==> src/rtl/approx_add_err_sweep.sv <==
// rtl/approx_add_err_sweep.sv - exhaustive operand sweep and error statistics for an approximate adder
// Optional worst-case operand capture: APPROX_SWEEP_WORST_CAPTURE_EN
module approx_add_err_sweep #(
  parameter int W          = 16,
  parameter int SWEEP_BITS = 32
) (
  input  logic                    clk,
  input  logic                    rst_n,
  input  logic                    start,
  input  logic                    abort,
  output logic [W-1:0]            op_a,
  output logic [W-1:0]            op_b,
  input  logic [W:0]              sum_in,
  output logic                    busy,
  output logic                    done,
  output logic [SWEEP_BITS:0]     n_samples,
  output logic [SWEEP_BITS:0]     err_cnt,
  output logic [W+SWEEP_BITS:0]   err_sum,
  output logic [W:0]              max_err
`ifdef APPROX_SWEEP_WORST_CAPTURE_EN
  ,
  output logic [W-1:0]            worst_a,
  output logic [W-1:0]            worst_b
`endif
);

  localparam int H  = SWEEP_BITS / 2;
  localparam int NW = SWEEP_BITS + 1;
  localparam int SW = W + 1 + SWEEP_BITS;

  typedef enum logic [1:0] {IDLE, RUN, DRAIN, DONE} state_t;

  state_t                state, state_nx;
  logic [SWEEP_BITS-1:0] cnt, cnt_nx;
  logic [W:0]            exact, err_d, err_q;
  logic                  valid;
  logic                  start_ok;
`ifdef APPROX_SWEEP_WORST_CAPTURE_EN
  logic [W-1:0]          opa_q, opb_q;
`endif

  assign start_ok = start && (state == IDLE || state == DONE);
  assign busy     = (state == RUN) || (state == DRAIN);
  assign done     = (state == DONE);

  // Counter saturates at its maximum; the sweep ends there anyway.
  assign cnt_nx = (&cnt) ? cnt : cnt + SWEEP_BITS'(1);
  assign exact  = {1'b0, op_a} + {1'b0, op_b};
  // |sum_in - exact| without needing a wider signed intermediate.
  assign err_d  = (sum_in >= exact) ? (sum_in - exact) : (exact - sum_in);

  always_comb begin
    state_nx = state;
    case (state)
      IDLE:    if (start) state_nx = RUN;
      RUN:     if (abort || (&cnt)) state_nx = DRAIN;
      DRAIN:   state_nx = DONE;
      DONE:    if (start) state_nx = RUN;
      default: state_nx = IDLE;
    endcase
  end

  always_ff @(posedge clk or negedge rst_n) begin
    if (!rst_n) begin
      state     <= IDLE;
      cnt       <= '0;
      op_a      <= '0;
      op_b      <= '0;
      err_q     <= '0;
      valid     <= 1'b0;
      n_samples <= '0;
      err_cnt   <= '0;
      err_sum   <= '0;
      max_err   <= '0;
`ifdef APPROX_SWEEP_WORST_CAPTURE_EN
      opa_q     <= '0;
      opb_q     <= '0;
      worst_a   <= '0;
      worst_b   <= '0;
`endif
    end else begin
      state <= state_nx;
      valid <= (state == RUN);
      if (state == RUN) begin
        err_q <= err_d;
        cnt   <= cnt_nx;
        op_a  <= W'(cnt_nx[H-1:0]);
        op_b  <= W'(cnt_nx[SWEEP_BITS-1:H]);
`ifdef APPROX_SWEEP_WORST_CAPTURE_EN
        opa_q <= op_a;
        opb_q <= op_b;
`endif
      end
      // valid is never set in IDLE/DONE, so a clear cannot collide with an accumulate.
      if (start_ok) begin
        cnt       <= '0;
        op_a      <= '0;
        op_b      <= '0;
        n_samples <= '0;
        err_cnt   <= '0;
        err_sum   <= '0;
        max_err   <= '0;
`ifdef APPROX_SWEEP_WORST_CAPTURE_EN
        worst_a   <= '0;
        worst_b   <= '0;
`endif
      end else if (valid) begin
        n_samples <= n_samples + NW'(1);
        err_cnt   <= err_cnt + NW'(err_q != '0);
        err_sum   <= err_sum + SW'(err_q);
        if (err_q > max_err) begin
          max_err <= err_q;
`ifdef APPROX_SWEEP_WORST_CAPTURE_EN
          worst_a <= opa_q;
          worst_b <= opb_q;
`endif
        end
      end
    end
  end

endmodule

==> config.mk <==
export PLATFORM = ihp-sg13g2
export DESIGN_NAME = approx_add_err_sweep
export DESIGN_NICKNAME = d
export VERILOG_FILES = /design/src/rtl/approx_add_err_sweep.sv
export SDC_FILE = /design/constraint.sdc
export NUM_CORES = 1
export LEC_CHECK = 0
export ABC_AREA = 1
export BUFFER_PORTS_ARGS = -buffer_cell sg13g2_buf_4
export CORE_MARGIN = 35
export CORE_UTILIZATION = 30
export DETAILED_ROUTE_END_ITERATION = 10
export PLACE_DENSITY = 0.53
export SLEW_MARGIN = 0
export SYNTH_ARGS = -nofsm -noshare
export SYNTH_HDL_FRONTEND = slang
export SYNTH_SLANG_ARGS = --single-unit
==> constraint.sdc <==
create_clock -name clk -period 2.5 [get_ports clk]
set_input_delay 0.5 -clock clk [delete_from_list [all_inputs] [get_ports clk]]
set_output_delay 0.5 -clock clk [all_outputs]
set_load 0.05 [all_outputs]
=== Yosys cells after proc, flatten, opt, wreduce, memory -nomap -nowiden ===
Index checks and enable logic that the tools add are counted.

* Add/sub/neg operators: 7
* $lt $le $gt $ge: 2
* Eq/ne operators: 5
* Mux-type cells: 20
* Reduce and logical (&&, ||, !) cells: 13

{| class="wikitable"
|+ Operator list
! cell !! count
|-
| $mux W33 || 4
|-
| $mux W49 || 2
|-
| $mux W32 || 3
|-
| $mux W17 || 4
|-
| $mux W16 || 4
|-
| $add A49 B17 Y49 || 1
|-
| $sub A17 B17 Y17 || 2
|-
| $add A33 B1 Y33 || 1
|-
| $add A33 B1 Y33 const B || 1
|-
| $add A32 B1 Y32 const B || 1
|-
| $reduce_and A32 Y1 || 1
|-
| $add A16 B16 Y17 || 1
|-
| $ge A17 B17 Y1 || 1
|-
| $gt A17 B17 Y1 || 1
|-
| $reduce_bool A17 Y1 || 1
|-
| $pmux W2 S3 || 1
|-
| $reduce_bool A2 Y1 || 3
|-
| $eq A2 B2 Y1 const B || 2
|-
| $mux W2 || 2
|-
| $reduce_and A2 Y1 || 2
|-
| $logic_or A1 B1 Y1 || 3
|-
| $eq A2 B1 Y1 const B || 1
|-
| $logic_not A2 Y1 || 1
|-
| $ne A2 B1 Y1 const B || 1
|-
| other kinds (3) || 3
|}

* Bits in registers: 216
* Input port bits: 21
* Output and inout bits: 166
* Logic and storage cells: 57

=== Longest topological paths before layout ===
Gate-level depths: netlist of the first run.

* Depth in word-level cells: 5
* Depth in mapped cells: 37
* Mapped depth without buffers: 37

=== Least setup slack after synthesis of the first run ===
OpenSTA, ideal clock, no wires.

* Path kind: flip-flop to flip-flop
* Start point: register n_samples[1]
* End point: register n_samples[32]
* Setup time: 0.124 ns
* Arrival: 2.812 ns
* Required time: 2.376 ns
* Slack: -0.436 ns
* Cell stages (with the launch flop): 37
* Buffers on the path: 0
* Clock period less this slack: 2.936 ns
* Cell sequence: dfrbpq_1 -> nor2b_2 -> nand2_2 -> inv_2 -> and3_2 -> and2_2 -> nand2_2 -> inv_4 -> nand2_2 -> nor2_2 -> inv_2 -> nor3_2 -> nand2_2 -> inv_2 -> nand2_2 -> inv_4 -> nand2_2 -> nor2b_2 -> nand2_2 -> nor2b_2 -> nand2_2 -> nor2b_2 -> nand2_2 -> nor2b_2 -> nand2_2 -> nor2b_2 -> nand2_2 -> nor2b_2 -> nand2_2 -> nor2b_2 -> nand2_2 -> nor2b_2 -> nand2_2 -> nor2b_2 -> nand2_2 -> o21ai_1 -> a21oi_1

* Cells in the longest elaborated chain, start to end: 3

{| class="wikitable"
|+ Ends and longest elaborated chain
! element !! RTL line !! text
|-
| start, declared || 16 || <nowiki>output logic [SWEEP_BITS:0] n_samples,</nowiki>
|-
| start signal, assigned || 108 || <nowiki>n_samples <= n_samples + NW'(1);</nowiki>
|-
| $add A33 B1 Y33 || 108 ||
|-
| $mux W33 || 107 || <nowiki>end else if (valid) begin</nowiki>
|-
| $mux W33 || 95 || <nowiki>if (start_ok) begin</nowiki>
|}

No other way between the ends. The select of a mux whose other input is x is not followed.
A chain may end at the register's enable or synchronous reset.

=== Worst setup path after layout of the first run ===
* Start point: register err_q[1]
* End point: register err_sum[41]

* Cells in the longest elaborated chain, start to end: 3

{| class="wikitable"
|+ Ends and longest elaborated chain
! element !! RTL line !! text
|-
| start, declared || 35 || <nowiki>logic [W:0] exact, err_d, err_q;</nowiki>
|-
| start signal, assigned || 85 || <nowiki>err_q <= err_d;</nowiki>
|-
| $add A49 B17 Y49 || 110 || <nowiki>err_sum <= err_sum + SW'(err_q);</nowiki>
|-
| $mux W49 || 107 ||
|-
| $mux W49 || 95 ||
|-
| end signal, assigned || 110 ||
|-
| end, declared || 18 || <nowiki>output logic [W+SWEEP_BITS:0] err_sum,</nowiki>
|}

No other way between the ends. The select of a mux whose other input is x is not followed.

==> results.sh, run 1 <==
export IMPL_status="finished with violations"
export IMPL_violations="max-fanout violations, negative setup slack"
export IMPL_hp_class="input pin to register"
export IMPL_yosysTopAreaCell="dfrbpq_1"
export IMPL_firstDrtPassIters=5
export IMPL_avgSynthCellArea_um2=13.1
export IMPL_synth_compound_area_share_pct=9.59
export IMPL_antenna_diode_count=0
export IMPL_cp_required_ns=2.76
export IMPL_worst_pin_slew_ns=0.419
export IMPL_pre_cts_slack_ns=-0.222
export IMPL_fin_nets=2212
export IMPL_dieArea_um2=107000
export IMPL_antenna_left=0
export IMPL_htree_num_levels=5
export IMPL_synth_top_area_share_pct=45.3
export IMPL_setup_violations=50
export IMPL_hold_ws_ns=0.283
export IMPL_io_pins=187
export IMPL_drv_fanout=1
export IMPL_fin_crit_sh_pct=112
export IMPL_die_y_um=327
export IMPL_globalplace_congestion=0.521
export IMPL_grt_max_degree=17
export IMPL_final_setup_skew_ns=0.00748
export IMPL_critPathMostFrequentCell="nand2_2"
export IMPL_numPortBuffers=186
export IMPL_yosysUniqueCellTypes=37
export IMPL_grt_pass1_wl_um=86300
export IMPL_synth_fp_nets=1534
export IMPL_yosys_mux_area_fraction_pct=0.274
export IMPL_grt_pass1_vias=12500
export IMPL_regArea_um2=9040
export IMPL_final_cells=2199
export IMPL_drt_iter0_drc=447
export IMPL_clk_pin_slew_ns=0.03
export IMPL_synth_comb_area_leader="simple AND/OR/NAND/NOR gates"
export IMPL_max_slew_margin_pct=83.3
export IMPL_num_vias=12100
export IMPL_slew_viol_final=0
export IMPL_worst_slack_ns=-0.300
export IMPL_cpPeakStageDelay_ns=0.19
export IMPL_finalHoldViolCount=0
export IMPL_vias_per_cell=5.52
export IMPL_clockRootBuffer="buf_8"
export IMPL_leakage_uw=2.47
export IMPL_multi_input_area_um2=9690
export IMPL_final_util_pct=43.2
export IMPL_grt_usage_pct=6.93
export IMPL_rsz0062_at_grt="true"
export IMPL_syn2layout_area_growth_pct=41.4
export IMPL_arrival_ns=3.06
export IMPL_synth_area_um2=19900
export IMPL_cts_buffers_inserted=49
export IMPL_initial_utilization_pct=30.5
export IMPL_endpoint_kind="register"
export IMPL_max_cap_violations=0
export IMPL_yosysWarnings=1
export IMPL_clock_latency_ns=0.39
export IMPL_synth_simple_area_share_pct=34.3
export IMPL_synthXorXnorAreaFrac_pct=1.97
export IMPL_synthCells=1513
export IMPL_taps=0
export IMPL_synthTopCellsByArea="dfrbpq_1 45%, nand2_1 10%, nor2_1 7.3%"
export IMPL_crit_type="register to register"
export IMPL_drt_wl_total_um=56500
export IMPL_path_max_fanout=3
export IMPL_fillCellCount=4147
export IMPL_dp_hpwl_um=43600
export IMPL_drive_gt1_share_pct=21.6
export IMPL_powerDensity_nw_per_um2=436
export IMPL_wl_per_cell_um=25.7
export IMPL_fp_row_count=67
export IMPL_clock_path_buffers=3
export IMPL_core_area_um2=65200
export IMPL_dieWidth_um=327
export IMPL_cts_tree="built"
export IMPL_clock_sinks=184
export IMPL_post_place_cells=1939
export IMPL_vdd_drop_max_v=0.00686
export IMPL_ys_seq_area_share_pct=45.3
export IMPL_ys_ff_latch=184
export IMPL_grt_overflow_total=0
export IMPL_antenna_found_initial=0
export IMPL_timing_fmax_ghz=0.357
export IMPL_cp_start_kind="register"
export IMPL_drc=0
export IMPL_cpMaxStageDelayCell="dfrbpq_2"
export IMPL_fin_crit_ns=2.80
==> synthesized netlist by cell type <==
library cell / number
nor2b_1: 21
and4_1: 7
a21oi_1: 81
buf_4: 4
and3_2: 1
nand3_1: 63
o21ai_1: 93
a22oi_1: 15
inv_2: 4
nor3_1: 118
and2_1: 16
nor2b_2: 10
mux2_1: 3
xnor2_1: 14
xor2_1: 13
dfrbpq_1: 184
nand2_1: 273
nand3b_1: 4
or2_1: 7
nor2_1: 200
inv_1: 218
nand2b_2: 5
a21o_1: 5
a221oi_1: 7
and2_2: 1
inv_4: 2
nand4_1: 20
nor3_2: 2
nand2_2: 24
nor4_2: 1
buf_1: 49
buf_8: 1
nor2_2: 5
nand2b_1: 26
and3_1: 3
buf_2: 3
nor4_1: 10
==> logic make-up after synthesis <==
kind of cell | after synthesis
compound gates | 201
simple gates | 817
flops | 184
buf+inv | 281
mux | 3
xor+xnor | 27
==> report_power, final <==
group | switching (µW) | internal (µW)
registers | 331 | 4690
clock network | 993 | 1920
logic | 2620 | 1710
total | 3940 | 8310
==> worst max-delay path, delay by kind of cell, from the launching register on <==
family                 cells  cell delay (ns)
flip-flops                 1             0.19
XOR/XNOR                   1             0.14
AND/OR/NAND/NOR           25             1.83
AO/OA/AOI/OAI              1             0.06
buffers and inverters      5             0.44
==> sequential cells by signal, summed over array words and instances (netlist names), 2 cells and up <==
| name | count |
|---|---|
| err_sum | 49 |
| op_b | 16 |
| state | 2 |
| op_a | 15 |
| max_err | 17 |
| err_q | 17 |
| err_cnt | 33 |
| n_samples | 33 |
==> stage by stage <==
stage | setup TNS (ns) | power (µW) | area, µm²
floorplan | -1.26 | 7250 | 20000
global placement | -2.56 | 8700 | 24400
detailed placement | -5.53 | 8710 | 24400
CTS | -2.82 | 12300 | 28000
global route | -21.23 | 13000 | 28100
finish | -8.63 | 12300 | 28100
==> layout by cell type (no fill, tap or decap), drive strengths merged, types with 11 or more instances in the layout <==
cell,n
xor2,13
nand2b,31
nor2b,31
and2,17
nor4,11
nor3,120
nand3,63
nor2,205
inv,232
buf,735
a22oi,15
a21oi,81
xnor2,14
o21ai,93
dfrbpq,184
nand4,20
nand2,297
==> final cells by class <==
| cell class | count | area share [%] |
|---|---|---|
| clock buffer | 51 | 5.40 |
| clock inverter | 8 | 0.155 |
| inverter | 224 | 4.48 |
| multi-input combinational | 1048 | 34.5 |
| sequential | 184 | 32.1 |
| timing repair buffer | 684 | 23.4 |
==> worst paths after layout <==
path                                          from                      end  slack (ns)  depth (start not counted)
max in group asynchronous                    rst_n  err_sum[32]$_DFFE_PN0P_        1.41                          4
setup / recovery              err_q[1]$_DFFE_PN0P_  err_sum[41]$_DFFE_PN0P_       -0.30                         32
setup reg to reg              err_q[1]$_DFFE_PN0P_  err_sum[41]$_DFFE_PN0P_       -0.30                         32
min in group asynchronous                    rst_n     err_q[1]$_DFFE_PN0P_        0.35                          1
hold / removal                               start  err_sum[35]$_DFFE_PN0P_        0.28                          2
hold reg to reg            err_cnt[16]$_DFFE_PN0P_  err_cnt[16]$_DFFE_PN0P_        0.31                          2
==> metal layers <==
metal	GRT usage [%]	wire [µm]	up-vias
Metal1	-	-	6363
Metal2	16.1	28200	5528
Metal3	11.8	26500	251
Metal4	0.180	1840	0
Metal5	0	0	-
==> timing repair <==
action | in CTS | in global routing
pin swaps | 49 | 74
setup buffers | 249 | 52
endpoints found under the setup margin | 49 | 72
hold buffers | 0 | 0
resized for setup | 67 | 90
No activity file was read; power rests on OpenSTA's default activity.
==> inputs of run 2 (changes only) <==
Settings changed: GPL_TIMING_DRIVEN set to 0.
==> results.sh, run 2 (same netlist as run 1, synthesis figures left out) <==
export IMPL_status="finished with violations"
export IMPL_violations="max-fanout violations, negative setup slack"
export IMPL_vias_per_cell=5.64
export IMPL_top_register="err_sum"
export IMPL_timing_fmax_ghz=0.336
export IMPL_drive_gt1_share_pct=23.0
export IMPL_grt_pass1_wl_um=91000
export IMPL_crit_type="register to register"
export IMPL_critPathMostFrequentCell="buf_1"
export IMPL_endpoint_kind="register"
export IMPL_fin_crit_sh_pct=119
export IMPL_drc=0
export IMPL_clock_sinks=184
export IMPL_final_setup_skew_ns=0.00968
export IMPL_antenna_left=0
export IMPL_rsz0062_at_grt="true"
export IMPL_drt_wl_total_um=61800
export IMPL_globalplace_congestion=0.517
export IMPL_grt_usage_pct=7.38
export IMPL_largest_register_ffs=49
export IMPL_path_max_fanout=4
export IMPL_numPortBuffers=186
export IMPL_io_pins=187
export IMPL_cp_required_ns=2.74
export IMPL_hold_path_end="err_sum[35]$_DFFE_PN0P_"
export IMPL_max_cap_violations=0
export IMPL_fp_row_count=67
export IMPL_reg2reg_depth=40
export IMPL_fin_tns_setup_ns=-15.02
export IMPL_wl_metal3_um=27300
export IMPL_leakage_uw=2.47
export IMPL_cp_start_kind="register"
export IMPL_worst_slack_ns=-0.476
export IMPL_arrival_ns=3.22
export IMPL_final_util_pct=43.3
export IMPL_num_vias=12200
export IMPL_wl_per_cell_um=28.5
export IMPL_vdd_drop_max_v=0.00763
export IMPL_wl_metal2_um=31900
export IMPL_wl_metal4_um=2530
export IMPL_firstDrtPassIters=4
export IMPL_drt_iter0_drc=593
export IMPL_antenna_found_initial=0
export IMPL_pre_cts_slack_ns=-0.812
export IMPL_clock_path_buffers=3
export IMPL_syn2layout_area_growth_pct=41.7
export IMPL_worst_pin_slew_ns=0.423
export IMPL_hp_class="input pin to register"
export IMPL_slew_viol_final=0
export IMPL_initial_utilization_pct=30.5
export IMPL_r2r_start="n_samples[0]$_DFFE_PN0P_"
export IMPL_holdPathStages=2
export IMPL_cpMaxStageDelayCell="dfrbpq_2"
export IMPL_dieArea_um2=107000
export IMPL_htree_num_levels=5
export IMPL_clk_pin_slew_ns=0.03
export IMPL_min_from="start"
export IMPL_drv_fanout=1
export IMPL_taps=0
export IMPL_finalHoldViolCount=0
export IMPL_die_y_um=327
export IMPL_clock_latency_ns=0.38
export IMPL_dieWidth_um=327
export IMPL_layout_common_cells="420 x buf_1, 212 x nand2_1, 204 x inv_1, 189 x buf_4, 179 x nor2_1"
export IMPL_powerDensity_nw_per_um2=436
export IMPL_fin_nets=2177
export IMPL_fin_crit_ns=2.98
export IMPL_critPathLaunch="n_samples[0]$_DFFE_PN0P_"
export IMPL_grt_overflow_total=0
export IMPL_cts_tree="built"
export IMPL_rr_endpoint="n_samples[16]$_DFFE_PN0P_"
export IMPL_largestRegisters="err_sum (49), err_cnt (33), n_samples (33)"
export IMPL_grt_pass1_vias=12400
export IMPL_clockRootBuffer="buf_8"
export IMPL_antenna_diode_count=0
export IMPL_setup_violations=64
export IMPL_ff2ff_setup_slack_ns=-0.48
export IMPL_core_area_um2=65200
export IMPL_cts_buffers_inserted=49
export IMPL_final_common_cell="buf_1"
export IMPL_hold_ws_ns=0.284
export IMPL_cpPeakStageDelay_ns=0.21
export IMPL_grt_max_degree=17
export IMPL_dp_hpwl_um=45100
export IMPL_max_slew_margin_pct=83.1
## run 2: layout make-up
| type | instances | area (µm²) |
|---|---|---|
| Buffer | 45 | 414 |
| Clock buffer | 52 | 1530 |
| Clock inverter | 8 | 43.5 |
| Fill cell | 4133 | 37000 |
| Inverter | 224 | 1280 |
| Multi-Input combinational cell | 1048 | 9750 |
| Sequential cell | 184 | 9040 |
| Timing Repair Buffer | 604 | 6120 |
## run 2: worst max-delay path: cells and delay by family (launching register included)
kind	cells	cell delay, ns
DFF	1	0.21
buffers and inverters	24	1.41
and+or+nand+nor	16	1.21
## run 2: stage by stage
step / total power [µW] / area, µm² / instances
floorplan: 7250 / 20000 / 1513
global placement: 8550 / 22700 / 1699
detailed placement: 8740 / 23100 / 1760
CTS: 12300 / 28000 / 2221
global route: 13000 / 28200 / 2165
finish: 12300 / 28200 / 2165
## run 2: repair_timing
item                                    CTS  global route
setup buffers                           415           113
resized for setup                        74           133
pin swaps                                64            92
cloned                                    0             0
hold buffers                              0             0
endpoints found under the setup margin   57            92
## run 2: layer usage
| metal | part of all wire, % | vias to the layer above | track usage, % |
|---|---|---|---|
| Metal3 | 44 | 314 | 11.9 |
| Metal4 | 4.1 | 6 | 0.570 |
| Metal5 | 0.031 | - | 0 |
| Metal2 | 52 | 5578 | 17.7 |
| Metal1 | - | 6322 | - |
## run 2: worst max-delay path by stage
stage / cells after the start / end / slack, ns
after floorplan: 36 / n_samples[32]$_DFFE_PN0P_ / -0.34
after global placement: 31 / err_sum[48]$_DFFE_PN0P_ / -0.52
after detailed placement: 29 / err_q[15]$_DFFE_PN0P_ / -0.81
after CTS: 33 / err_q[14]$_DFFE_PN0P_ / -0.38
after global routing: 40 / n_samples[16]$_DFFE_PN0P_ / -0.68
final: 40 / n_samples[16]$_DFFE_PN0P_ / -0.48
## run 2: power by group
group	internal [µW]	switching, µW
Clock	1920	1000
Sequential	4690	279
Combinational	1620	2770
Total	8230	4050
==> inputs of run 3 (changes only) <==
Settings changed: PLACE_DENSITY 0.53 to 0.59.
==> results.sh, run 3 (same netlist as run 1, synthesis figures left out) <==
export IMPL_status="finished with violations"
export IMPL_violations="max-fanout violations, negative setup slack"
export IMPL_post_place_cells=1760
export IMPL_io_pins=187
export IMPL_drt_wl_total_um=62900
export IMPL_grt_pass1_vias=12300
export IMPL_drt_iter0_drc=629
export IMPL_grt_pass1_wl_um=90500
export IMPL_antenna_found_initial=0
export IMPL_cts_buffers_inserted=49
export IMPL_numPortBuffers=186
export IMPL_final_setup_skew_ns=0.00718
export IMPL_final_common_cell="buf_1"
export IMPL_fillCellCount=4074
export IMPL_slew_viol_final=0
export IMPL_syn2layout_area_growth_pct=42.9
export IMPL_vias_per_cell=5.78
export IMPL_largestRegisters="err_sum (49), err_cnt (33), n_samples (33)"
export IMPL_multi_input_area_um2=9800
export IMPL_firstDrtPassIters=5
export IMPL_clock_latency_ns=0.38
export IMPL_dieArea_um2=107000
export IMPL_antenna_left=0
export IMPL_grt_max_degree=17
export IMPL_hp_class="input pin to register"
export IMPL_timing_fmax_ghz=0.315
export IMPL_p_total_uw=12900
export IMPL_wl_per_cell_um=29.0
export IMPL_cp_start_kind="register"
export IMPL_crit_type="register to register"
export IMPL_initial_utilization_pct=30.5
export IMPL_clock_sinks=184
export IMPL_endpoint_kind="register"
export IMPL_regArea_um2=9040
export IMPL_max_cap_violations=0
export IMPL_antenna_diode_count=0
export IMPL_grt_overflow_total=0
export IMPL_htree_num_levels=5
export IMPL_leakage_uw=2.47
export IMPL_globalplace_congestion=0.524
export IMPL_num_vias=12500
export IMPL_die_y_um=327
export IMPL_cpMaxStageDelayCell="dfrbpq_2"
export IMPL_path_max_fanout=3
export IMPL_arrival_ns=3.42
export IMPL_vdd_drop_max_v=0.0101
export IMPL_fp_row_count=67
export IMPL_dp_hpwl_um=45300
export IMPL_clock_path_buffers=3
export IMPL_powerDensity_nw_per_um2=453
export IMPL_finalHoldViolCount=0
export IMPL_cpPeakStageDelay_ns=0.20
export IMPL_taps=0
export IMPL_largest_register_ffs=49
export IMPL_clk_pin_slew_ns=0.03
export IMPL_cts_tree="built"
export IMPL_fin_tns_setup_ns=-19.83
export IMPL_postCtsHoldBufs=0
export IMPL_max_slew_margin_pct=82.1
export IMPL_dieWidth_um=327
export IMPL_rsz0062_at_grt="true"
export IMPL_worst_slack_ns=-0.676
export IMPL_grt_usage_pct=7.36
export IMPL_worst_pin_slew_ns=0.449
export IMPL_drv_fanout=1
export IMPL_fin_nets=2181
export IMPL_layout_common_cells="405 x buf_1, 208 x nand2_1, 205 x inv_1, 189 x buf_4, 175 x nor2_1"
export IMPL_final_cells=2167
export IMPL_core_area_um2=65200
export IMPL_top_register="err_sum"
export IMPL_drive_gt1_share_pct=24.3
export IMPL_clockRootBuffer="buf_8"
export IMPL_cp_required_ns=2.74
export IMPL_drc=0
export IMPL_fin_crit_ns=3.18
export IMPL_fin_crit_sh_pct=127
export IMPL_setup_violations=58
export IMPL_critPathMostFrequentCell="buf_1"
==> run 3: cell types whose count changed in the layout (fill, tap and decap cells not counted), sizes merged <==
cell  delta
buf      +2
==> run 3: per-layer routing <==
layer,routed length (µm),global-route usage [%],share of wire [%],vias up
Metal1,-,-,-,6310
Metal2,31500,17.6,50,5764
Metal3,27200,11.7,43,454
Metal4,4180,0.781,6.6,4
Metal5,73,0,0.12,-
==> run 3: path summary, 6_finish.rpt <==
check / start / to / slack (ns) / depth (start not counted)
worst max-delay path: err_q[1]$_DFFE_PN0P_ / err_sum[6]$_DFFE_PN0P_ / -0.68 / 38
worst min-delay path: start / err_sum[35]$_DFFE_PN0P_ / 0.29 / 2
max in group asynchronous: rst_n / op_b[7]$_DFFE_PN0P_ / 1.06 / 5
worst max register to register: err_q[1]$_DFFE_PN0P_ / err_sum[6]$_DFFE_PN0P_ / -0.68 / 38
worst min register to register: err_cnt[18]$_DFFE_PN0P_ / err_cnt[18]$_DFFE_PN0P_ / 0.30 / 2
min in group asynchronous: rst_n / op_b[15]$_DFFE_PN0P_ / 0.57 / 2
==> run 3: cell type report <==
class | count | area share (%)
clock inverters | 8 | 0.153
inverters | 224 | 4.55
flip-flops and latches | 184 | 31.8
multi-input cells | 1048 | 34.5
clock buffers | 50 | 5.32
plain buffers | 48 | 1.61
repair buffers | 605 | 22.1
==> run 3: through the flow <==
step / util, % / setup WS (ns) / instance area [µm²] / hold WS, ns
final: 43.6 / -0.676 / 28400 / 0.286
after global routing: 43.6 / -0.908 / 28400 / 0.256
after CTS: 42.2 / -0.340 / 27500 / 0.260
after detailed placement: 35.5 / -0.723 / 23100 / 0.298
after global placement: 34.8 / -0.505 / 22700 / 0.288
after floorplan: - / -0.339 / 20000 / 0.301
==> run 3: repair_timing <==
action | in CTS | in global routing
setup endpoints to repair | 65 | 85
resized for setup | 77 | 167
setup buffers | 339 | 151
pin swaps | 71 | 104
==> run 3: report_power, final <==
group          switching (µW)  total (µW)  internal (µW)
sequential                259        4950           4690
clock                    1020        2940           1920
combinational            3050        5000           1940
total                    4330       12900           8540
==> run 3: worst max-delay path: cells and delay by family, from the launching register on <==
family,cells,cell delay [ns]
AND/OR/NAND/NOR,7,0.51
XOR/XNOR,1,0.17
flip-flops,1,0.20
buffers and inverters,27,1.95
AO/OA/AOI/OAI,3,0.25
